This run uses the IHP SG13G2 PDK with a modified .lib file. The gates' delay, capacitance and power values were changed, so the results differ from those of the original IHP SG13G2. The other PDK files (.lef, .gds, wire RC) are unchanged.

**src/rtl/commit_trace_buffer_if.sv**
```systemverilog
// Writeback tap and readout stream for the commit trace buffer.
// The trace source/consumer side uses master; the buffer uses slave.
interface commit_trace_buffer_if #(
  parameter int DATA_W  = 32,
  parameter int PC_W    = 32,
  parameter int REG_W   = 5,
  parameter int STAMP_W = 16
);
  logic               wb_valid;
  logic [PC_W-1:0]    wb_pc;
  logic [REG_W-1:0]   wb_reg;
  logic [DATA_W-1:0]  wb_data;
  logic               rd_ready;
  logic               rd_valid;
  logic [STAMP_W-1:0] rd_stamp;
  logic [PC_W-1:0]    rd_pc;
  logic [REG_W-1:0]   rd_reg;
  logic [DATA_W-1:0]  rd_data;

  modport master (
    output wb_valid, wb_pc, wb_reg, wb_data, rd_ready,
    input  rd_valid, rd_stamp, rd_pc, rd_reg, rd_data
  );

  modport slave (
    input  wb_valid, wb_pc, wb_reg, wb_data, rd_ready,
    output rd_valid, rd_stamp, rd_pc, rd_reg, rd_data
  );
endinterface

```
**src/rtl/commit_trace_buffer.sv**
```systemverilog
// Circular trace of register-file writebacks with a first-word fall-through
// readout stream; MODE picks drop-new (0) or overwrite-oldest (1) when full.
module commit_trace_buffer #(
  parameter int DATA_W      = 32,
  parameter int PC_W        = 32,
  parameter int REG_W       = 5,
  parameter int STAMP_W     = 16,
  parameter int DEPTH       = 16,
  parameter int MODE        = 0,
  parameter int FILTER_ZERO = 1
) (
  input  logic                     clk,
  input  logic                     rst,
  input  logic                     en,
  input  logic                     ovf_clr,
  commit_trace_buffer_if.slave     bus,
  output logic [$clog2(DEPTH):0]   count,
  output logic                     full,
  output logic                     overflow
);

  localparam int PTR_W = $clog2(DEPTH);
  localparam int CNT_W = PTR_W + 1;

  logic [STAMP_W-1:0] memStamp [DEPTH];
  logic [PC_W-1:0]    memPc    [DEPTH];
  logic [REG_W-1:0]   memReg   [DEPTH];
  logic [DATA_W-1:0]  memData  [DEPTH];

  logic [PTR_W-1:0]   wrPtr_q, wrPtr_d;
  logic [PTR_W-1:0]   rdPtr_q, rdPtr_d;
  logic [CNT_W-1:0]   count_q, count_d;
  logic [STAMP_W-1:0] stamp_q;
  logic               overflow_q, overflow_d;

  logic cap, pop, isFull, isEmpty, doWrite, advRead, setOvf;

  assign isEmpty = (count_q == '0);
  assign isFull  = (count_q == CNT_W'(DEPTH));
  assign cap     = en & bus.wb_valid & ~((FILTER_ZERO != 0) && (bus.wb_reg == '0));
  assign pop     = ~isEmpty & bus.rd_ready;

  // When full, a capture needs either a pop to make room or MODE1's overwrite.
  always_comb begin
    doWrite    = 1'b0;
    advRead    = pop;
    setOvf     = 1'b0;
    wrPtr_d    = wrPtr_q;
    rdPtr_d    = rdPtr_q;
    count_d    = count_q;
    overflow_d = overflow_q;

    if (cap) begin
      if (!isFull || pop) begin
        doWrite = 1'b1;
      end else if (MODE != 0) begin
        doWrite = 1'b1;
        advRead = 1'b1;
        setOvf  = 1'b1;
      end else begin
        setOvf  = 1'b1;
      end
    end

    if (doWrite) wrPtr_d = wrPtr_q + 1'b1;
    if (advRead) rdPtr_d = rdPtr_q + 1'b1;

    if (doWrite && !advRead)      count_d = count_q + 1'b1;
    else if (advRead && !doWrite) count_d = count_q - 1'b1;

    if (setOvf)       overflow_d = 1'b1;
    else if (ovf_clr) overflow_d = 1'b0;
  end

  always_ff @(posedge clk) begin
    if (rst) begin
      wrPtr_q    <= '0;
      rdPtr_q    <= '0;
      count_q    <= '0;
      stamp_q    <= '0;
      overflow_q <= 1'b0;
    end else begin
      wrPtr_q    <= wrPtr_d;
      rdPtr_q    <= rdPtr_d;
      count_q    <= count_d;
      stamp_q    <= stamp_q + 1'b1;
      overflow_q <= overflow_d;
    end
  end

  // Storage is not reset; entries are only meaningful between rdPtr and wrPtr.
  always_ff @(posedge clk) begin
    if (!rst && doWrite) begin
      memStamp[wrPtr_q] <= stamp_q;
      memPc[wrPtr_q]    <= bus.wb_pc;
      memReg[wrPtr_q]   <= bus.wb_reg;
      memData[wrPtr_q]  <= bus.wb_data;
    end
  end

  assign bus.rd_valid = ~isEmpty;
  assign bus.rd_stamp = memStamp[rdPtr_q];
  assign bus.rd_pc    = memPc[rdPtr_q];
  assign bus.rd_reg   = memReg[rdPtr_q];
  assign bus.rd_data  = memData[rdPtr_q];

  assign count    = count_q;
  assign full     = isFull;
  assign overflow = overflow_q;

endmodule

```
**src/flat_wrapper.sv**
```systemverilog
// flat-port wrapper written by rule: the top's interface ports become plain ports
module commit_trace_buffer_flat 
#(
  parameter int DATA_W      = 32,
  parameter int PC_W        = 32,
  parameter int REG_W       = 5,
  parameter int STAMP_W     = 16,
  parameter int DEPTH       = 16,
  parameter int MODE        = 0,
  parameter int FILTER_ZERO = 1
)
  (clk, rst, en, ovf_clr, count, full, overflow, bus_wb_valid, bus_wb_pc, bus_wb_reg, bus_wb_data, bus_rd_ready, bus_rd_valid, bus_rd_stamp, bus_rd_pc, bus_rd_reg, bus_rd_data);
  commit_trace_buffer_if #(.DATA_W(DATA_W), .PC_W(PC_W), .REG_W(REG_W), .STAMP_W(STAMP_W)) bus_i ();
  input  logic clk;
  input  logic rst;
  input  logic en;
  input  logic ovf_clr;
  output logic [$clog2(DEPTH):0] count;
  output logic full;
  output logic overflow;
  input wire logic [$bits(bus_i.wb_valid)-1:0] bus_wb_valid;
  input wire logic [$bits(bus_i.wb_pc)-1:0] bus_wb_pc;
  input wire logic [$bits(bus_i.wb_reg)-1:0] bus_wb_reg;
  input wire logic [$bits(bus_i.wb_data)-1:0] bus_wb_data;
  input wire logic [$bits(bus_i.rd_ready)-1:0] bus_rd_ready;
  output wire logic [$bits(bus_i.rd_valid)-1:0] bus_rd_valid;
  output wire logic [$bits(bus_i.rd_stamp)-1:0] bus_rd_stamp;
  output wire logic [$bits(bus_i.rd_pc)-1:0] bus_rd_pc;
  output wire logic [$bits(bus_i.rd_reg)-1:0] bus_rd_reg;
  output wire logic [$bits(bus_i.rd_data)-1:0] bus_rd_data;
  assign bus_i.wb_valid = bus_wb_valid;
  assign bus_i.wb_pc = bus_wb_pc;
  assign bus_i.wb_reg = bus_wb_reg;
  assign bus_i.wb_data = bus_wb_data;
  assign bus_i.rd_ready = bus_rd_ready;
  assign bus_rd_valid = bus_i.rd_valid;
  assign bus_rd_stamp = bus_i.rd_stamp;
  assign bus_rd_pc = bus_i.rd_pc;
  assign bus_rd_reg = bus_i.rd_reg;
  assign bus_rd_data = bus_i.rd_data;
  commit_trace_buffer #(.DATA_W(DATA_W), .PC_W(PC_W), .REG_W(REG_W), .STAMP_W(STAMP_W), .DEPTH(DEPTH), .MODE(MODE), .FILTER_ZERO(FILTER_ZERO)) u_core (.clk(clk), .rst(rst), .en(en), .ovf_clr(ovf_clr), .bus(bus_i), .count(count), .full(full), .overflow(overflow));
endmodule
```
**config.mk**
```make
export PLATFORM = ihp-sg13g2
export DESIGN_NAME = commit_trace_buffer_flat
export DESIGN_NICKNAME = d
export VERILOG_FILES = /design/src/rtl/commit_trace_buffer_if.sv /design/src/rtl/commit_trace_buffer.sv /design/src/flat_wrapper.sv
export SDC_FILE = /design/constraint.sdc
export NUM_CORES = 1
export LEC_CHECK = 0
export ABC_AREA = 1
export BUFFER_PORTS_ARGS = -buffer_cell sg13g2_buf_1
export CAP_MARGIN = 10
export CELL_PAD_IN_SITES_DETAIL_PLACEMENT = 0
export CELL_PAD_IN_SITES_GLOBAL_PLACEMENT = 2
export CORE_ASPECT_RATIO = 0.5
export CORE_MARGIN = 20
export CORE_UTILIZATION = 46
export CTS_CLUSTER_SIZE = 8
export DETAILED_ROUTE_END_ITERATION = 12
export HOLD_SLACK_MARGIN = 0.03
export LIB_FILES = /design/modified/sg13g2_stdcell_typ_1p20V_25C.lib
export PLACE_DENSITY_LB_ADDON = 0.1
export REMOVE_ABC_BUFFERS = 1
export SYNTH_ARGS = -nofsm -noshare
export SYNTH_HDL_FRONTEND = slang
export SYNTH_SLANG_ARGS = --single-unit
```
**constraint.sdc**
```tcl
create_clock -name clk -period 3.3 [get_ports clk]
set_input_delay 0.33 -clock clk [delete_from_list [all_inputs] [get_ports clk]]
set_output_delay 0.33 -clock clk [all_outputs]
set_load 0.1 [all_outputs]
```
**ihp-sg13g2_excerpts/config.mk**
```make
# Some lines of ihp-sg13g2/config.mk
# A value set with ?= is a default, which the design's own settings replace.
export DONT_USE_CELLS += \
sg13g2_lgcp_1 \
sg13g2_sighold \
sg13g2_slgcp_1 \
sg13g2_dfrbp_2
export MIN_ROUTING_LAYER    ?= Metal2
export MAX_ROUTING_LAYER    ?= Metal5
```
**ihp-sg13g2_excerpts/tech.lef**
```lef
# Some lines of ihp-sg13g2/lef/sg13g2_tech.lef
LAYER Metal2
  TYPE ROUTING ;
  DIRECTION VERTICAL ;
  PITCH 0.48 ;
  WIDTH 0.20 ;
END Metal2
LAYER Metal3
  TYPE ROUTING ;
  DIRECTION HORIZONTAL ;
  PITCH 0.42 ;
  WIDTH 0.20 ;
END Metal3
LAYER Metal4
  TYPE ROUTING ;
  DIRECTION VERTICAL ;
  PITCH 0.48 ;
  WIDTH 0.20 ;
END Metal4
LAYER Metal5
  TYPE ROUTING ;
  DIRECTION HORIZONTAL ;
  PITCH 0.42 ;
  WIDTH 0.20 ;
END Metal5
# Some lines of ihp-sg13g2/lef/sg13g2_stdcell.lef
SITE CoreSite
  CLASS CORE ;
  SIZE 0.48 BY 3.78 ;
END CoreSite
```
**ihp-sg13g2_excerpts/setRC.tcl**
```tcl
# Some lines of ihp-sg13g2/setRC.tcl
# kohm/um and pF/um, for estimates until the routed wires are extracted.
set_layer_rc -layer Metal2 -resistance 2.53519E-03 -capacitance 1.69121E-04
set_layer_rc -layer Metal3 -resistance 1.54329E-03 -capacitance 1.82832E-04
set_layer_rc -layer Metal4 -resistance 6.31424E-04 -capacitance 1.66454E-04
set_layer_rc -layer Metal5 -resistance 6.84051E-04 -capacitance 8.57431E-05
set_wire_rc -signal -resistance 2.07259E-03 -capacitance 1.73072E-04
set_wire_rc -clock -resistance 2.48603E-03 -capacitance 1.44812E-04
```
**ihp-sg13g2_excerpts/modified/cells.lib**
```liberty
/* modified .lib: these are not the original PDK's values */
/* Excerpt of the modified library that the flow read. Cells: for some kinds of gate, the type with
   the most instances after synthesis of the first run. It also covers part of the worst setup path
   after layout of the first run. Delay tables are given for some arcs of that path, cut to the rows
   and columns near its slews and loads. Where several tables fit an arc's edges, the slowest sets
   its delay; tables that set no delay on this path are left out. The other tables are samples, cut
   to their first index points. Other cells, attributes and tables are omitted. */
/* /design/modified/sg13g2_stdcell_typ_1p20V_25C.lib (modified) */
library (sg13g2_stdcell_typ_1p20V_25C) {
  delay_model : table_lookup;
  capacitive_load_unit (1,pf);
  leakage_power_unit : "1pW";
  time_unit : "1ns";
  voltage_unit : "1V";
  nom_voltage : 1.2;
  power_lut_template (POWER_7x7ds1) {
    variable_1 : input_transition_time;
    variable_2 : total_output_net_capacitance;
  }
  lu_table_template (TIMING_DELAY_7x7ds1) {
    variable_1 : input_net_transition;
    variable_2 : total_output_net_capacitance;
  }
  power_lut_template (passive_POWER_7x1ds1) {
    variable_1 : input_transition_time;
  }
  cell (sg13g2_a21oi_1) {
    area : 9.072;
    cell_leakage_power : 163.702;
    pin (Y) {
      direction : "output";
      function : "!((A1*A2)+B1)";
      max_capacitance : 0.3;
      timing () {
        related_pin : "B1";
        timing_sense : negative_unate;
        timing_type : combinational;
        when : "(A1 * !A2)";
        cell_rise (TIMING_DELAY_7x7ds1) {
          index_1 ("0.0186, 0.0966, 0.174");
          index_2 ("0.001, 0.0234");
          values ( \
            "0.0283212, 0.113844", \
            "0.0457435, 0.136396", \
            "0.0563602, 0.157903" \
          );
        }
      }
      internal_power () {
        related_pin : "B1";
        rise_power (POWER_7x7ds1) {
          index_1 ("0.0186, 0.0966, 0.174");
          index_2 ("0.001, 0.0234");
          values ( \
            "0.00244731, 0.00293559", \
            "0.00238244, 0.00266401", \
            "0.00255049, 0.00258047" \
          );
        }
      }
    }
    pin (A1) {
      direction : "input";
      capacitance : 0.00328517;
    }
    pin (A2) {
      direction : "input";
      capacitance : 0.00332394;
    }
    pin (B1) {
      direction : "input";
      capacitance : 0.00313734;
    }
  }
  cell (sg13g2_and2_1) {
    area : 9.072;
    cell_leakage_power : 143.114;
    pin (X) {
      direction : "output";
      function : "(A*B)";
      max_capacitance : 0.3;
      timing () {
        related_pin : "A";
        timing_sense : positive_unate;
        timing_type : combinational;
        cell_rise (TIMING_DELAY_7x7ds1) {
          index_1 ("0.0186, 0.0966");
          index_2 ("0.001, 0.0234");
          values ( \
            "0.079557, 0.162098", \
            "0.118185, 0.201894" \
          );
        }
      }
    }
    pin (A) {
      direction : "input";
      capacitance : 0.00193235;
    }
    pin (B) {
      direction : "input";
      capacitance : 0.00192745;
    }
  }
  cell (sg13g2_buf_1) {
    area : 7.2576;
    cell_leakage_power : 131.277;
    pin (X) {
      direction : "output";
      function : "A";
      max_capacitance : 0.3;
      timing () {
        related_pin : "A";
        timing_sense : positive_unate;
        timing_type : combinational;
        cell_rise (TIMING_DELAY_7x7ds1) {
          index_1 ("0.0186, 0.0966, 0.174, 0.3294");
          index_2 ("0.0234, 0.039, 0.0648, 0.108");
          values ( \
            "0.0772611, 0.106457, 0.154649, 0.235149", \
            "0.0999828, 0.129226, 0.177342, 0.257966", \
            "0.114422, 0.14361, 0.191807, 0.272323", \
            "0.135812, 0.164945, 0.212924, 0.293345" \
          );
        }
      }
    }
    pin (A) {
      direction : "input";
      capacitance : 0.00224076;
    }
  }
  cell (sg13g2_dfrbpq_1) {
    area : 48.9888;
    cell_leakage_power : 653.46;
    pin (Q) {
      direction : "output";
      function : "IQ";
      max_capacitance : 0.3;
      timing () {
        related_pin : "CLK";
        timing_sense : non_unate;
        timing_type : rising_edge;
        cell_rise (TIMING_DELAY_7x7ds1) {
          index_1 ("0.0186, 0.0966");
          index_2 ("0.001, 0.0234");
          values ( \
            "0.12036, 0.170598", \
            "0.14929, 0.199971" \
          );
        }
      }
    }
    pin (CLK) {
      direction : "input";
      capacitance : 0.00193878;
      internal_power () {
        rise_power (passive_POWER_7x1ds1) {
          index_1 ("0.0186, 0.0966, 0.174");
          values ( \
            "0.0109363, 0.0105539, 0.01058" \
          );
        }
      }
    }
    pin (D) {
      direction : "input";
      capacitance : 0.000993734;
    }
    pin (RESET_B) {
      direction : "input";
      capacitance : 0.00356066;
    }
    ff (IQ,IQN) {
      clear : "RESET_B'";
      clocked_on : "CLK";
      next_state : "D";
    }
  }
  cell (sg13g2_inv_1) {
    area : 5.4432;
    cell_leakage_power : 56.7029;
    pin (Y) {
      direction : "output";
      function : "!(A)";
      max_capacitance : 0.3;
      timing () {
        related_pin : "A";
        timing_sense : negative_unate;
        timing_type : combinational;
        cell_rise (TIMING_DELAY_7x7ds1) {
          index_1 ("0.0186, 0.0966");
          index_2 ("0.001, 0.0234");
          values ( \
            "0.0205647, 0.0848969", \
            "0.0398334, 0.127379" \
          );
        }
      }
    }
    pin (A) {
      direction : "input";
      capacitance : 0.00289612;
    }
  }
  cell (sg13g2_mux2_1) {
    area : 18.144;
    cell_leakage_power : 359.655;
    pin (X) {
      direction : "output";
      function : "(!S*A0)+(S*A1)";
      max_capacitance : 0.3;
      timing () {
        related_pin : "A0";
        timing_sense : positive_unate;
        timing_type : combinational;
        cell_rise (TIMING_DELAY_7x7ds1) {
          index_1 ("0.0186, 0.0966, 0.174");
          index_2 ("0.001, 0.0234");
          values ( \
            "0.0528785, 0.100146", \
            "0.0766482, 0.124138", \
            "0.0928234, 0.140911" \
          );
        }
      }
      internal_power () {
        related_pin : "S";
        rise_power (POWER_7x7ds1) {
          index_1 ("0.0186, 0.0966, 0.174");
          index_2 ("0.001, 0.0234, 0.039");
          values ( \
            "0.00698911, 0.00728217, 0.00730335", \
            "0.00691878, 0.00719698, 0.00724195", \
            "0.00689476, 0.00711844, 0.00716587" \
          );
        }
      }
    }
    pin (A0) {
      direction : "input";
      capacitance : 0.00250249;
    }
    pin (A1) {
      direction : "input";
      capacitance : 0.00259615;
    }
    pin (S) {
      direction : "input";
      capacitance : 0.00454528;
    }
  }
  cell (sg13g2_nand3_1) {
    area : 9.072;
    cell_leakage_power : 80.21;
    pin (Y) {
      direction : "output";
      function : "!(A*B*C)";
      max_capacitance : 0.3;
      timing () {
        related_pin : "A";
        timing_sense : negative_unate;
        timing_type : combinational;
        cell_rise (TIMING_DELAY_7x7ds1) {
          index_1 ("0.0186, 0.0966");
          index_2 ("0.001, 0.0234");
          values ( \
            "0.0320232, 0.111734", \
            "0.0616178, 0.16546" \
          );
        }
      }
    }
    pin (A) {
      direction : "input";
      capacitance : 0.002563;
    }
    pin (B) {
      direction : "input";
      capacitance : 0.00267845;
    }
    pin (C) {
      direction : "input";
      capacitance : 0.00265146;
    }
  }
  cell (sg13g2_nor2_1) {
    area : 7.2576;
    cell_leakage_power : 58.8757;
    pin (Y) {
      direction : "output";
      function : "!(A+B)";
      max_capacitance : 0.3;
    }
    pin (A) {
      direction : "input";
      capacitance : 0.00316231;
    }
    pin (B) {
      direction : "input";
      capacitance : 0.00303582;
    }
  }
  cell (sg13g2_nor3_1) {
    area : 9.072;
    pin (Y) {
      direction : "output";
      function : "!(A+B+C)";
      max_capacitance : 0.3;
      timing () {
        related_pin : "C";
        timing_sense : negative_unate;
        timing_type : combinational;
        cell_fall (TIMING_DELAY_7x7ds1) {
          index_1 ("0.0186, 0.0966");
          index_2 ("0.001, 0.0234");
          values ( \
            "0.0162276, 0.0498488", \
            "0.0322479, 0.0812212" \
          );
        }
      }
    }
    pin (A) {
      direction : "input";
      capacitance : 0.00313142;
    }
    pin (B) {
      direction : "input";
      capacitance : 0.00314315;
    }
    pin (C) {
      direction : "input";
      capacitance : 0.00301471;
    }
  }
  cell (sg13g2_o21ai_1) {
    area : 9.072;
    cell_leakage_power : 130.439;
    pin (Y) {
      direction : "output";
      function : "!((A1+A2)*B1)";
      max_capacitance : 0.3;
      timing () {
        related_pin : "A1";
        timing_sense : negative_unate;
        timing_type : combinational;
        cell_rise (TIMING_DELAY_7x7ds1) {
          index_1 ("0.0186, 0.0966, 0.174");
          index_2 ("0.001, 0.0234");
          values ( \
            "0.0441154, 0.147594", \
            "0.0629299, 0.168981", \
            "0.0751634, 0.187285" \
          );
        }
      }
      timing () {
        related_pin : "B1";
        timing_sense : negative_unate;
        timing_type : combinational;
        when : "(!A1 * A2)";
        cell_fall (TIMING_DELAY_7x7ds1) {
          index_1 ("0.0186, 0.0966");
          index_2 ("0.001, 0.0234, 0.039");
          values ( \
            "0.0201515, 0.0827779, 0.125192", \
            "0.0338703, 0.108837, 0.15189" \
          );
        }
      }
    }
    pin (A1) {
      direction : "input";
      capacitance : 0.00279839;
    }
    pin (A2) {
      direction : "input";
      capacitance : 0.0027727;
    }
    pin (B1) {
      direction : "input";
      capacitance : 0.00266399;
    }
  }
  cell (sg13g2_tiehi) {
    area : 7.2576;
    cell_leakage_power : 46.4529;
    pin (L_HI) {
      direction : "output";
      function : "1";
    }
  }
  cell (sg13g2_xnor2_1) {
    area : 14.5152;
    cell_leakage_power : 177.238;
    pin (Y) {
      direction : "output";
      function : "!(A^B)";
      max_capacitance : 0.3;
      timing () {
        related_pin : "A";
        timing_sense : non_unate;
        timing_type : combinational;
        cell_rise (TIMING_DELAY_7x7ds1) {
          index_1 ("0.0186, 0.0966, 0.174");
          index_2 ("0.001, 0.0234");
          values ( \
            "0.0500444, 0.171502", \
            "0.0753828, 0.201096", \
            "0.0911234, 0.226658" \
          );
        }
      }
    }
    pin (A) {
      direction : "input";
      capacitance : 0.00466609;
    }
    pin (B) {
      direction : "input";
      capacitance : 0.0042233;
    }
  }
}
```
Results with the modified .lib:
; ---- Word level (Yosys, flattened, before mapping)
; Memories as Yosys holds them, arrays and structs flattened. A register that Yosys moved wholly into a read port is not among the register bits.
; Cells that the tools add are included.
[word_totals]
register_bits = 30
mem_bits_rw = 1360
input_bits = 75
out_inout_bits = 93
wordCells = 50
mem_count = 4
[op_classes]
add_sub_neg = 5
n_eq_ne = 1
mux = 18
n_bitwise = 5
reduce_logical = 12
[memory_table]
columns = name, words, width, rd, rd_clocked_by_memory_dff, wr, line
row1 = u_core.memData, 16, 32, 1, 1, 1, commit_trace_buffer.sv:28  ; logic [DATA_W-1:0] memData [DEPTH];
row2 = u_core.memPc, 16, 32, 1, 1, 1, commit_trace_buffer.sv:26  ; logic [PC_W-1:0] memPc [DEPTH];
row3 = u_core.memStamp, 16, 16, 1, 1, 1, commit_trace_buffer.sv:25  ; logic [STAMP_W-1:0] memStamp [DEPTH];
row4 = u_core.memReg, 16, 5, 1, 1, 1, commit_trace_buffer.sv:27  ; logic [REG_W-1:0] memReg [DEPTH];
[ops]
columns = op, count
row1 = $mux 4, 8
row2 = $add 16x1->16 const B, 1
row3 = $logic_not 5->1, 2
row4 = $mux 5, 2
row5 = $add 4x1->4 const B, 2
row6 = $mux 1, 8
row7 = $add 5x1->5 const B, 1
row8 = $eq 5x5->1 const B, 1
row9 = $sub 5x1->5 const B, 1
row10 = $logic_not 1->1, 4
row11 = $reduce_bool 2->1, 2
row12 = $and 1x1->1, 3
row13 = $logic_and 1x1->1, 3
row14 = $not 1->1, 2
row15 = $logic_or 1x1->1, 1

; ---- Depth between registers and ports, before layout
; Gate-level depths: netlist of the first run.
[logic_depth]
depth_word = 10
ltp_mapped = 16
depth_no_buf = 14

; ---- Least setup slack after synthesis of the first run
; No wires, ideal clock.
[synth_timing]
path_kind = reg-to-output
start = register with a tool-made name
end = output bus_rd_data[14]
t_arrival_ns = 1.185
required_time_ns = 2.970
setup_slack_ns = 1.785
stages_incl_launch_ff = 11
path_buffers = 5
path_cell_list = dfrbpq_1 -> buf_1 -> inv_1 -> buf_1 -> buf_1 -> buf_1 -> buf_1 -> o21ai_1 -> a21oi_1 -> nor3_1 -> o21ai_1
[synth_rtl]
columns = item, line
row1 = end: declaration, flat_wrapper.sv:30  ; output wire logic [$bits(bus_i.rd_data)-1:0] bus_rd_data;

; ---- Use of the excerpt's cells after synthesis of the first run
[synth_cells_by_type]
columns = cell, count, area_um2
row1 = dfrbpq_1, 1394, 68290.4
row2 = nor2_1, 1247, 9050.2
row3 = a21oi_1, 1164, 10559.8
row4 = o21ai_1, 734, 6658.8
row5 = inv_1, 662, 3603.4
row6 = mux2_1, 618, 11213.0
row7 = buf_1, 470, 3411.1
row8 = nor3_1, 223, 2023.1
row9 = nand3_1, 59, 535.2
row10 = xnor2_1, 4, 58.1
row11 = and2_1, 2, 18.1
row12 = tiehi, 1, 7.3
row13 = types not in the excerpt (19), 589, 6626.7
row14 = total, 7167, 122055.2

; ---- Slew, load and delay along the final worst setup path of the first run
; Extracted parasitics: loads include the wires, and delays are computed at the effective capacitance, not at the whole load.
[layout_launch]
path_kind = reg-to-output
launch_clk_at_ns = 0.2485
[layout_arcs]
columns = cell, arc, edge_in_out, input_wire_delay_ns, in_slew_ns, load_pF, arc_delay_ns
row1 = dfrbpq_1, CLK->Q, rise->rise, 0.0000, 0.0152, 0.0170, 0.1548
row2 = buf_1, A->X, rise->rise, 0.0000, 0.0591, 0.0610, 0.1578
row3 = buf_1, A->X, rise->rise, 0.0032, 0.1689, 0.0663, 0.1923
row4 = buf_1, A->X, rise->rise, 0.0034, 0.1836, 0.0394, 0.1452
row5 = buf_1, A->X, rise->rise, 0.0003, 0.1113, 0.0491, 0.1504
row6 = buf_1, A->X, rise->rise, 0.0011, 0.1372, 0.0363, 0.1315
row7 = buf_1, A->X, rise->rise, 0.0005, 0.1031, 0.0352, 0.1230
row8 = buf_1, A->X, rise->rise, 0.0005, 0.0998, 0.0295, 0.1119
row9 = o21ai_1, B1->Y, rise->fall, 0.0002, 0.0845, 0.0041, 0.0418
row10 = a21oi_1, B1->Y, fall->rise, 0.0000, 0.0307, 0.0041, 0.0429
row11 = nor3_1, C->Y, rise->fall, 0.0000, 0.0394, 0.0030, 0.0239
row12 = o21ai_1, A1->Y, fall->rise, 0.0000, 0.0263, 0.0074, 0.0757
row13 = nor2b_1, B_N->Y, rise->rise, 0.0001, 0.0706, 0.0033, 0.0732
row14 = buf_1, A->X, rise->rise, 0.0000, 0.0345, 0.1045, 0.2315
[layout_path_end]
t_arrival_ns = 1.9164
required_time_ns = 2.9700
setup_slack_ns = 1.0536

Results with the modified .lib:
==> results of run 1 <==
## flip-flops by register name, summed over array words and instances, names as in the netlist, named ones only
name             count
u_core.rdPtr_q       4
u_core.wrPtr_q       4
u_core.stamp_q      16
u_core.count         5
u_core.memStamp    256
u_core.memPc       512
u_core.overflow      1
u_core.memData     512
u_core.memReg       80
## cell type report
cell class | instances | share of cell area (%)
clock inverter | 1 | 0.007523
tie | 1394 | 6.992
clock buffer | 233 | 7.304
timing repair buffer | 1103 | 5.594
inverter | 674 | 2.558
sequential | 1394 | 47.19
multi-input combinational | 4384 | 30.35
## layer usage
layer   vias to the layer above  share of wire (%)  global-route usage (%)
Metal5                        -                  0                       0
Metal4                        0                1.0                       0
Metal3                      417                 50                   19.17
Metal2                    22320                 49                   22.68
Metal1                    27460                  -                       -
## cells in the final DEF, fill, tap and decap left out, types with 22 or more instances in the layout
cell and count:
tiehi 1394, inv_1 662, nand3b_1 23, buf_1 1066, nand2_1 44, a21oi_1 1164
buf_2 33, nand3_1 59, o21ai_1 734, a22oi_1 35, a21o_1 139, dfrbpq_1 1394
nor3_1 223, buf_16 233, nand2b_1 22, nor2_1 1247, mux2_1 618, nor2b_1 30
## cells in the mapped netlist
cell      number  area, um2
xnor2_1        4      58.06
nor3_2         2      32.66
buf_4         76       1103
a22oi_1       35      379.7
inv_2          9      65.32
a221oi_1      19      275.8
a21o_1       139       1765
nor2_2         5      54.43
nor2b_1       30      272.2
nand3_1       59      535.2
nand2b_1      22      199.6
dfrbpq_1    1394      68290
buf_8          2      47.17
nand2_2        6      65.32
tiehi          1      7.258
buf_1        470       3411
inv_1        662       3603
nor4_1         2      21.77
a21oi_1     1164      10560
inv_4          3      32.66
nand3b_1      23      292.1
o21ai_1      734       6659
nand2_1       44      319.3
mux2_1       618      11210
and2_1         2      18.14
nor3_1       223       2023
buf_16         2      90.72
nor2b_2        1      12.70
nor2_1      1247       9050
buf_2        164       1488
nor4_2         5      108.9
## worst register-to-register path, stage by stage, from the launching register on
cell,delay [ns]
dfrbpq_1,0.17
inv_2,0.06
nand3_1,0.22
nor3_2,0.20
nor2b_1,0.06
inv_2,0.07
nor3_1,0.03
inv_1,0.07
nor2b_2,0.03
nand2_1,0.39
buf_1,0.22
buf_1,0.21
buf_1,0.16
mux2_1,0.13
## stage by stage
stage               setup WS, ns  area (um2)  total power, uW
finish                     1.054      144700            47010
global route              0.7601      144700            48380
CTS                       0.8980      144700            47180
detailed placement        0.8729      134100            29510
global placement          0.9089      134100            29480
floorplan                 -14.85      126000            28810
## kinds of logic after synthesis
kind of cell           synth area share, %
XOR/XNOR                           0.04757
AO/OA/AOI/OAI                        16.09
flip-flops                           55.95
AND/OR/NAND/NOR                      10.66
other                             0.005946
buffers and inverters                8.063
multiplexers                         9.187
## worst paths after layout
path | start | endpoint | slack, ns | cells past startpoint
worst max-delay path | flip-flop | bus_rd_pc[15] | 1.05 | 13
worst min-delay path | bus_wb_pc[24] | u_core.memPc[10][24] | 0.20 | 3
worst max register to register | u_core.count[1] | u_core.memReg[2][2] | 1.20 | 13
worst min register to register | u_core.memStamp[0][12] | u_core.memStamp[0][12] | 0.22 | 1
## power groups by stage
stage | combinational, uW | sequential [uW] | clock, uW
finish | 6250 | 23100 | 17600
floorplan | 5400 | 23400 | 0
global route | 6850 | 23200 | 18400
CTS | 6320 | 23100 | 17800
global placement | 6280 | 23200 | 0
detailed placement | 6290 | 23200 | 0
==> impl_metrics.json, run 1 <==
{
  "utilization_pct": 55.34,
  "via_per_inst": 5.466,
  "internal-power_uw": 37370,
  "slowest_stage": "buf_1",
  "drt-metal2-wl_um": 127200,
  "grt_pass1_wl_um": 388000,
  "syn-cell-area_um2": 122100,
  "whs_ns": 0.2010,
  "final.setup.tns_ns": 0,
  "die_h_um": 404.2,
  "maxCapViolations": 0,
  "grt_pass1_vias": 52800,
  "multiInputGateArea_um2": 43920,
  "cts.clk_slew.worst_paths_ns": 0.02,
  "die_x_um": 768.5,
  "wl_metal3_um": 127500,
  "antenna_left": 0,
  "wl_metal4_um": 2688,
  "cts.sinks": 1394,
  "start_kind": "flip-flop",
  "num-nets-final": 9242,
  "yosysUniqueCellTypes": 31,
  "totalWireLength_um": 257400,
  "finalClockSkew_ns": 0.006389,
  "syn_area_per_cell_um2": 17.03,
  "drc": 0,
  "postCtsSetupRepairBufs": 0,
  "grt_antenna_before_repair": 1,
  "status": "complete, no violations",
  "rsz0062_at_grt": "no",
  "p_per_area_nw_per_um2": 324.9,
  "globalplace.congestion": 0.4572,
  "grt-ovfl-total": 0,
  "syn_to_final_growth_pct": 18.55,
  "critPathTopFamily": "buffers and inverters",
  "grt_usage_pct": 10.41,
  "cts-buffers-inserted": 216,
  "path_max_fanout": 8,
  "syn_inst": 7167,
  "cp_num_buf_inv": 8,
  "drv_fanout": 0,
  "stdcell_count": 9183,
  "hpwl_um": 194600,
  "setup.worst_path.end_class": "output pin",
  "hold_buffers": 0,
  "post-route-period-util_pct": 68.07,
  "worstMarginPinSlew_ns": 0.9024,
  "clockPowerShare_pct": 37.5,
  "min_path_type": "primary input to flip-flop",
  "cts-root-buf": "buf_16",
  "critical_path.max_stage_delay_ns": 0.23,
  "grt_max_degree": 9,
  "n_fill_cell": 14270,
  "io_pins": 168,
  "ys_seq_area_share_pct": 55.95,
  "die-area_um2": 310700,
  "path_cells": "buf_1 -> buf_1 -> buf_1 -> buf_1 -> buf_1 -> buf_1 -> buf_1 -> o21ai_1 -> a21oi_1 -> nor3_1 -> o21ai_1 -> nor2b_1 -> buf_1",
  "p_switching_uw": 9629,
  "ir_drop_mv": 6.765,
  "vias": 50190,
  "cts_max_level": 5,
  "rows": 95,
  "layout.area.seq_um2": 68290,
  "drt_iter0_drc": 1981,
  "p_seq_share_pct": 49.2,
  "slew-limit-headroom_pct": 64.01,
  "ys_ff_latch": 1394,
  "yosys_warnings": 1,
  "worstSetupPathType": "flip-flop to output pin",
  "crit_top_cell": "buf_1",
  "clock_latency_ns": 0.25,
  "comb_power_share_pct": 13.3,
  "crit_required_ns": 2.97,
  "io_buffer_count": 167,
  "maxSlewViolCount": 0,
  "setup_violations": 0,
  "leakage_uw": 7.205,
  "fmax_ghz": 0.4452,
  "initial_utilization_pct": 46.68,
  "cts_tree": "built",
  "core_um2": 261500,
  "final_hold_viol_count": 0,
  "final.min_clock_period_ns": 2.246,
  "cts.repair.resized": 0,
  "swShare_pct": 20.48,
  "drt_pre_antenna_iters": 4,
  "wl_per_cell_um": 28.03,
  "tap_cells": 0,
  "cts_buffer_depth": 4,
  "cp.arrival_ns": 1.92,
  "n_antenna_cell": 0,
  "drive_above_1_share_pct": 3.289,
  "place_inst": 8949
}
(Power assumes the default switching activity.)
==> run 2: changes to the inputs <==
- CORE_UTILIZATION: 46 -> 39
- clock period: 3.3 -> 1.83 ns (I/O delays scaled with it)
Results with the modified .lib:
==> run 2 against run 1 <==
  * Clock power increased by 82%
  * First-iteration DRC count shrank 20%
  * Routed wire length increased by 6.5%
  * Clock skew rose by 0.0038 ns
  * Combinational power grew 120%
  * Global-route usage fell by 0.86 points
  * Die area up 17%
  * Non-clock buffer count is 194 higher
  * Worst hold slack got worse by 0.032 ns
  * Largest power group unchanged
  * Highest routed layer unchanged
==> impl_metrics.json, run 2 (synthesized netlist as in run 1, its figures left out) <==
{
  "status": "complete, no violations",
  "worstSetupPathType": "flip-flop to flip-flop",
  "final.min_clock_period_ns": 1.632,
  "worstMarginPinSlew_ns": 0.2928,
  "path_max_fanout": 8,
  "drc": 0,
  "totalWireLength_um": 274200,
  "num-nets-final": 9436,
  "crit_required_ns": 1.99,
  "post_dp_cell_area_um2": 137600,
  "die_x_um": 831.2,
  "cts.sinks": 1394,
  "cts_buffer_depth": 4,
  "die-area_um2": 362000,
  "hpwl_um": 210500,
  "final_cell_mix": "tiehi (1394), dfrbpq_1 (1393), nor2_1 (1247)",
  "cts.clk_slew.worst_paths_ns": 0.02,
  "finalClockSkew_ns": 0.01022,
  "io_pins": 168,
  "cts_max_level": 5,
  "drive_above_1_share_pct": 6.377,
  "internal-power_uw": 69630,
  "min_path_type": "primary input to flip-flop",
  "core_um2": 307800,
  "clock_latency_ns": 0.25,
  "drv_fanout": 0,
  "leakage_uw": 9.401,
  "drt_pre_antenna_iters": 4,
  "setup_violations": 0,
  "grt_pass1_wl_um": 406900,
  "globalplace.congestion": 0.4581,
  "p_per_area_nw_per_um2": 586.5,
  "cp.arrival_ns": 1.79,
  "layout.area.seq_um2": 68290,
  "slew-limit-headroom_pct": 88.32,
  "via_per_inst": 5.390,
  "tap_cells": 0,
  "syn_to_final_growth_pct": 22.30,
  "fmax_ghz": 0.6126,
  "initial_utilization_pct": 39.65,
  "rows": 103,
  "final.setup.tns_ns": 0,
  "rsz0062_at_grt": "no",
  "grt_pass1_vias": 53990,
  "setup.worst_path.end_class": "flip-flop",
  "cts_tree": "built",
  "cts-root-buf": "buf_16",
  "grt_antenna_before_repair": 0,
  "maxCapViolations": 0,
  "p_seq_share_pct": 47.6,
  "cts-buffers-inserted": 216,
  "die_h_um": 435.6,
  "start_kind": "flip-flop",
  "swShare_pct": 20.45,
  "whs_ns": 0.1688,
  "comb_power_share_pct": 15.9,
  "post-route-period-util_pct": 89.20,
  "multiInputGateArea_um2": 43920,
  "final_area_um2": 149300,
  "p_switching_uw": 17910,
  "wl_per_cell_um": 29.24,
  "clockPowerShare_pct": 36.5,
  "n_fill_cell": 17840,
  "layout_commonest_cell": "tiehi",
  "reg2reg_slack_ns": 0.20,
  "grt-ovfl-total": 0,
  "reg_top3": "u_core.memData (512), u_core.memPc (512), u_core.memStamp (256)",
  "vias": 50540,
  "maxSlewViolCount": 0,
  "antenna_left": 0,
  "ir_drop_mv": 35.63,
  "drt_iter0_drc": 1585,
  "io_buffer_count": 167,
  "grt_usage_pct": 9.545,
  "n_antenna_cell": 0,
  "final_hold_viol_count": 0,
  "grt_max_degree": 9
}
[run 2: final timing paths]
path	from	endpoint	cells after the start
hold reg to reg	u_core.memStamp[15][5]	u_core.memStamp[15][5]	1
setup / recovery	u_core.count[0]	u_core.memData[12][8]	13
setup reg to reg	u_core.count[0]	u_core.memData[12][8]	13
hold / removal	bus_wb_data[22]	u_core.memData[11][22]	4
[run 2: what timing repair did]
action / CTS / global route
gates cloned: 0 / 0
setup buffers: 0 / 0
setup endpoints to repair: 38 / 39
hold endpoints to repair: 197 / 0
pin swaps: 0 / 2
hold buffers: 65 / 0
gates resized for setup: 4 / 26
[run 2: area by class of cell]
class / instances / area share [%]
Clock buffer: 233 / 7.080
Clock inverter: 1 / 0.007293
Inverter: 674 / 2.484
Multi-Input combinational cell: 4384 / 29.42
Sequential cell: 1394 / 45.75
Tie cell: 1394 / 6.777
Timing Repair Buffer: 1297 / 8.483
[run 2: metrics by stage]
step                power, uW  setup WS (ns)  util [%]  cells
global placement        55740         0.1253     44.70   9078
detailed placement      55760         0.1190     44.70   9078
floorplan               50870         -16.18         -   7846
CTS                     87950        0.02035     48.48   9377
finish                  87550         0.1976     48.50   9377
global route            90220      0.0008051     48.50   9377
[run 2: critical path, stage by stage (launching register included)]
cell	delay [ns]
dfrbpq_1	0.17
inv_2	0.06
nand3_1	0.21
nor3_2	0.21
nor2b_1	0.07
inv_2	0.07
nor3_1	0.04
inv_1	0.07
nor2_2	0.04
nand2_1	0.12
buf_4	0.11
buf_2	0.12
buf_1	0.13
mux2_1	0.12
[run 2: power by group through the flow]
stage          Clock [uW]  Sequential [uW]  Combinational (uW)
3_5_place_dp            0            41900               13900
3_3_place_gp            0            41900               13900
6_report            32000            41700               13900
2_1_floorplan           0            42200                8680
5_1_grt             33400            41800               15100
4_1_cts             32200            41700               14000
[run 2: metal layers]
layer	vias up	global-route usage [%]	routed length, um
Metal3	234	18.13	139800
Metal2	22450	20.12	133100
Metal1	27850	-	-
Metal4	0	0.02478	1340
Metal5	-	0	0
==> run 3: changes to the inputs <==
- CORE_UTILIZATION: 39 -> 43
- clock period: 1.83 -> 1.85 ns (I/O delays scaled with it)
Results with the modified .lib:
==> run 3 against run 2 <==
  * Routed wire length fell by 1.2%
  * Critical path depth rose by 2
  * First-iteration DRC count rose by 7.0%
  * Utilization rose by 4.9 points
  * Clock power fell by 1%
  * Register-to-register slack improved by 0.05 ns
==> impl_metrics.json, run 3 (synthesized netlist as in run 1, its figures left out) <==
{
  "drc": 0,
  "cp_num_buf_inv": 7,
  "slew-limit-headroom_pct": 87.87,
  "rows": 98,
  "drv_fanout": 0,
  "n_fill_cell": 15510,
  "path_max_fanout": 8,
  "min_delay_path_depth": 3,
  "p_per_area_nw_per_um2": 580.0,
  "cts.clk_slew.worst_paths_ns": 0.02,
  "setup_violations": 0,
  "cp.arrival_ns": 1.87,
  "top_usage_layer": "Metal2",
  "io_buffer_count": 167,
  "cts-root-buf": "buf_16",
  "grt_antenna_before_repair": 1,
  "start_kind": "primary input",
  "grt_usage_pct": 10.36,
  "pre_cts_ws_ns": 0.09433,
  "fin_ws_ns": 0.1367,
  "finalClockSkew_ns": 0.008997,
  "worstRegToRegCells": 14,
  "setup.worst_path.end_class": "flip-flop",
  "cts_buffer_depth": 4,
  "totalWireLength_um": 270900,
  "grt_max_degree": 9,
  "drt_pre_antenna_iters": 4,
  "die_x_um": 793.5,
  "crit_cells": 15,
  "grt_pass1_wl_um": 404200,
  "grtUsagemetal2_pct": 22.26,
  "final.min_clock_period_ns": 1.713,
  "tap_cells": 0,
  "status": "complete, no violations",
  "maxSlewViolCount": 0,
  "vias": 50680,
  "antenna_left": 0,
  "n_antenna_cell": 0,
  "critPathTopFamily": "buffers and inverters",
  "leakage_uw": 7.979,
  "crit_top_cell": "buf_1",
  "critical_path.max_stage_delay_ns": 0.23,
  "core_um2": 279000,
  "final_cell_mix": "tiehi (1394), dfrbpq_1 (1391), nor2_1 (1247)",
  "maxCapViolations": 0,
  "num-nets-final": 9424,
  "rsz0062_at_grt": "yes",
  "total_power_uw": 86440,
  "metal3_usage_pct": 19.38,
  "fmax_ghz": 0.5837,
  "wl_per_cell_um": 28.92,
  "min_path_type": "primary input to flip-flop",
  "slowest_stage": "dlygate4sd3_1",
  "worstMarginPinSlew_ns": 0.3041,
  "reg2reg_slack_ns": 0.25,
  "cts-buffers-inserted": 216,
  "grt-ovfl-total": 0,
  "initial_utilization_pct": 43.75,
  "globalplace.congestion": 0.4613,
  "grt_use_metal4_pct": 0,
  "via_per_inst": 5.412,
  "crit_required_ns": 2.01,
  "syn_to_final_growth_pct": 22.10,
  "die-area_um2": 330700,
  "cts.sinks": 1394,
  "post-route-period-util_pct": 92.61,
  "cts_max_level": 5,
  "grt_pass1_vias": 53730,
  "final_hold_viol_count": 0,
  "worstSetupPathType": "primary input to flip-flop",
  "ir_drop_mv": 11.04,
  "path_cells": "dlygate4sd3_1 -> buf_1 -> nor2_1 -> a21oi_1 -> nor2b_1 -> inv_2 -> nor3_1 -> inv_1 -> nor2_2 -> nand2_1 -> buf_1 -> buf_1 -> buf_1 -> nor2_1 -> a21oi_1",
  "reg_top3": "u_core.memData (512), u_core.memPc (512), u_core.memStamp (256)",
  "drive_above_1_share_pct": 6.439,
  "clock_latency_ns": 0.26,
  "io_pins": 168,
  "drt_iter0_drc": 1696,
  "layout_commonest_cell": "tiehi",
  "die_h_um": 416.7,
  "cts_tree": "built",
  "hpwl_um": 205200
}
run 3: changes by cell type in the layout (fill, tap and decap cells not counted), sizes merged:
cell and delta:
buf -7, dlygate4sd3 -5
run 3: path summary, 6_finish.rpt:
| kind | from | end |
|---|---|---|
| setup / recovery | bus_wb_reg[4] | u_core.memPc[12][3] |
| hold / removal | bus_wb_pc[14] | u_core.memPc[12][14] |
| setup reg to reg | u_core.count[0] | u_core.memPc[12][3] |
| hold reg to reg | u_core.memStamp[0][6] | u_core.memStamp[0][6] |
run 3: worst min-delay path, stage by stage:
cell and delay, ns:
buf_1 0.11, nor2_1 0.06, a21oi_1 0.02
run 3: where the power goes:
group | total [uW] | internal [uW] | switching [uW]
Sequential | 41300 | 40800 | 404
Combinational | 13600 | 5030 | 8590
Clock | 31600 | 22900 | 8620
Total | 86400 | 68800 | 17600
run 3: through the flow:
stage / hold slack (ns) / instances / area (um2) / setup TNS [ns] / utilization (%)
floorplan: 0.2053 / 7846 / 126000 / -3714.73 / -
global placement: 0.2123 / 9070 / 137400 / 0 / 49.24
detailed placement: 0.2144 / 9071 / 137400 / 0 / 49.24
CTS: 0.03279 / 9365 / 149000 / 0 / 53.39
global route: 0.04434 / 9365 / 149000 / -0.04930 / 53.42
finish: 0.1505 / 9365 / 149000 / 0 / 53.42
run 3: per-layer routing:
| metal | vias up | wire, um |
|---|---|---|
| Metal1 | 27840 | - |
| Metal5 | - | 0 |
| Metal2 | 22540 | 132700 |
| Metal3 | 305 | 136600 |
| Metal4 | 0 | 1517 |
run 3: timing repair:
| item | CTS | global route |
|---|---|---|
| endpoints found under the setup margin | 82 | 42 |
| gates resized for setup | 14 | 33 |
| pin swaps | 0 | 3 |
| hold endpoints to repair | 144 | 0 |
| hold buffers | 60 | 0 |
| setup buffers | 0 | 0 |
run 3: cell type report:
cell class | count | area [um2] | area share [%]
Timing Repair Buffer | 1285 | 12410 | 8.328
Inverter | 674 | 3714 | 2.492
Clock buffer | 233 | 10570 | 7.091
Sequential cell | 1394 | 68300 | 45.82
Tie cell | 1394 | 10120 | 6.788
Multi-Input combinational cell | 4384 | 43920 | 29.47
Clock inverter | 1 | 10.89 | 0.007304
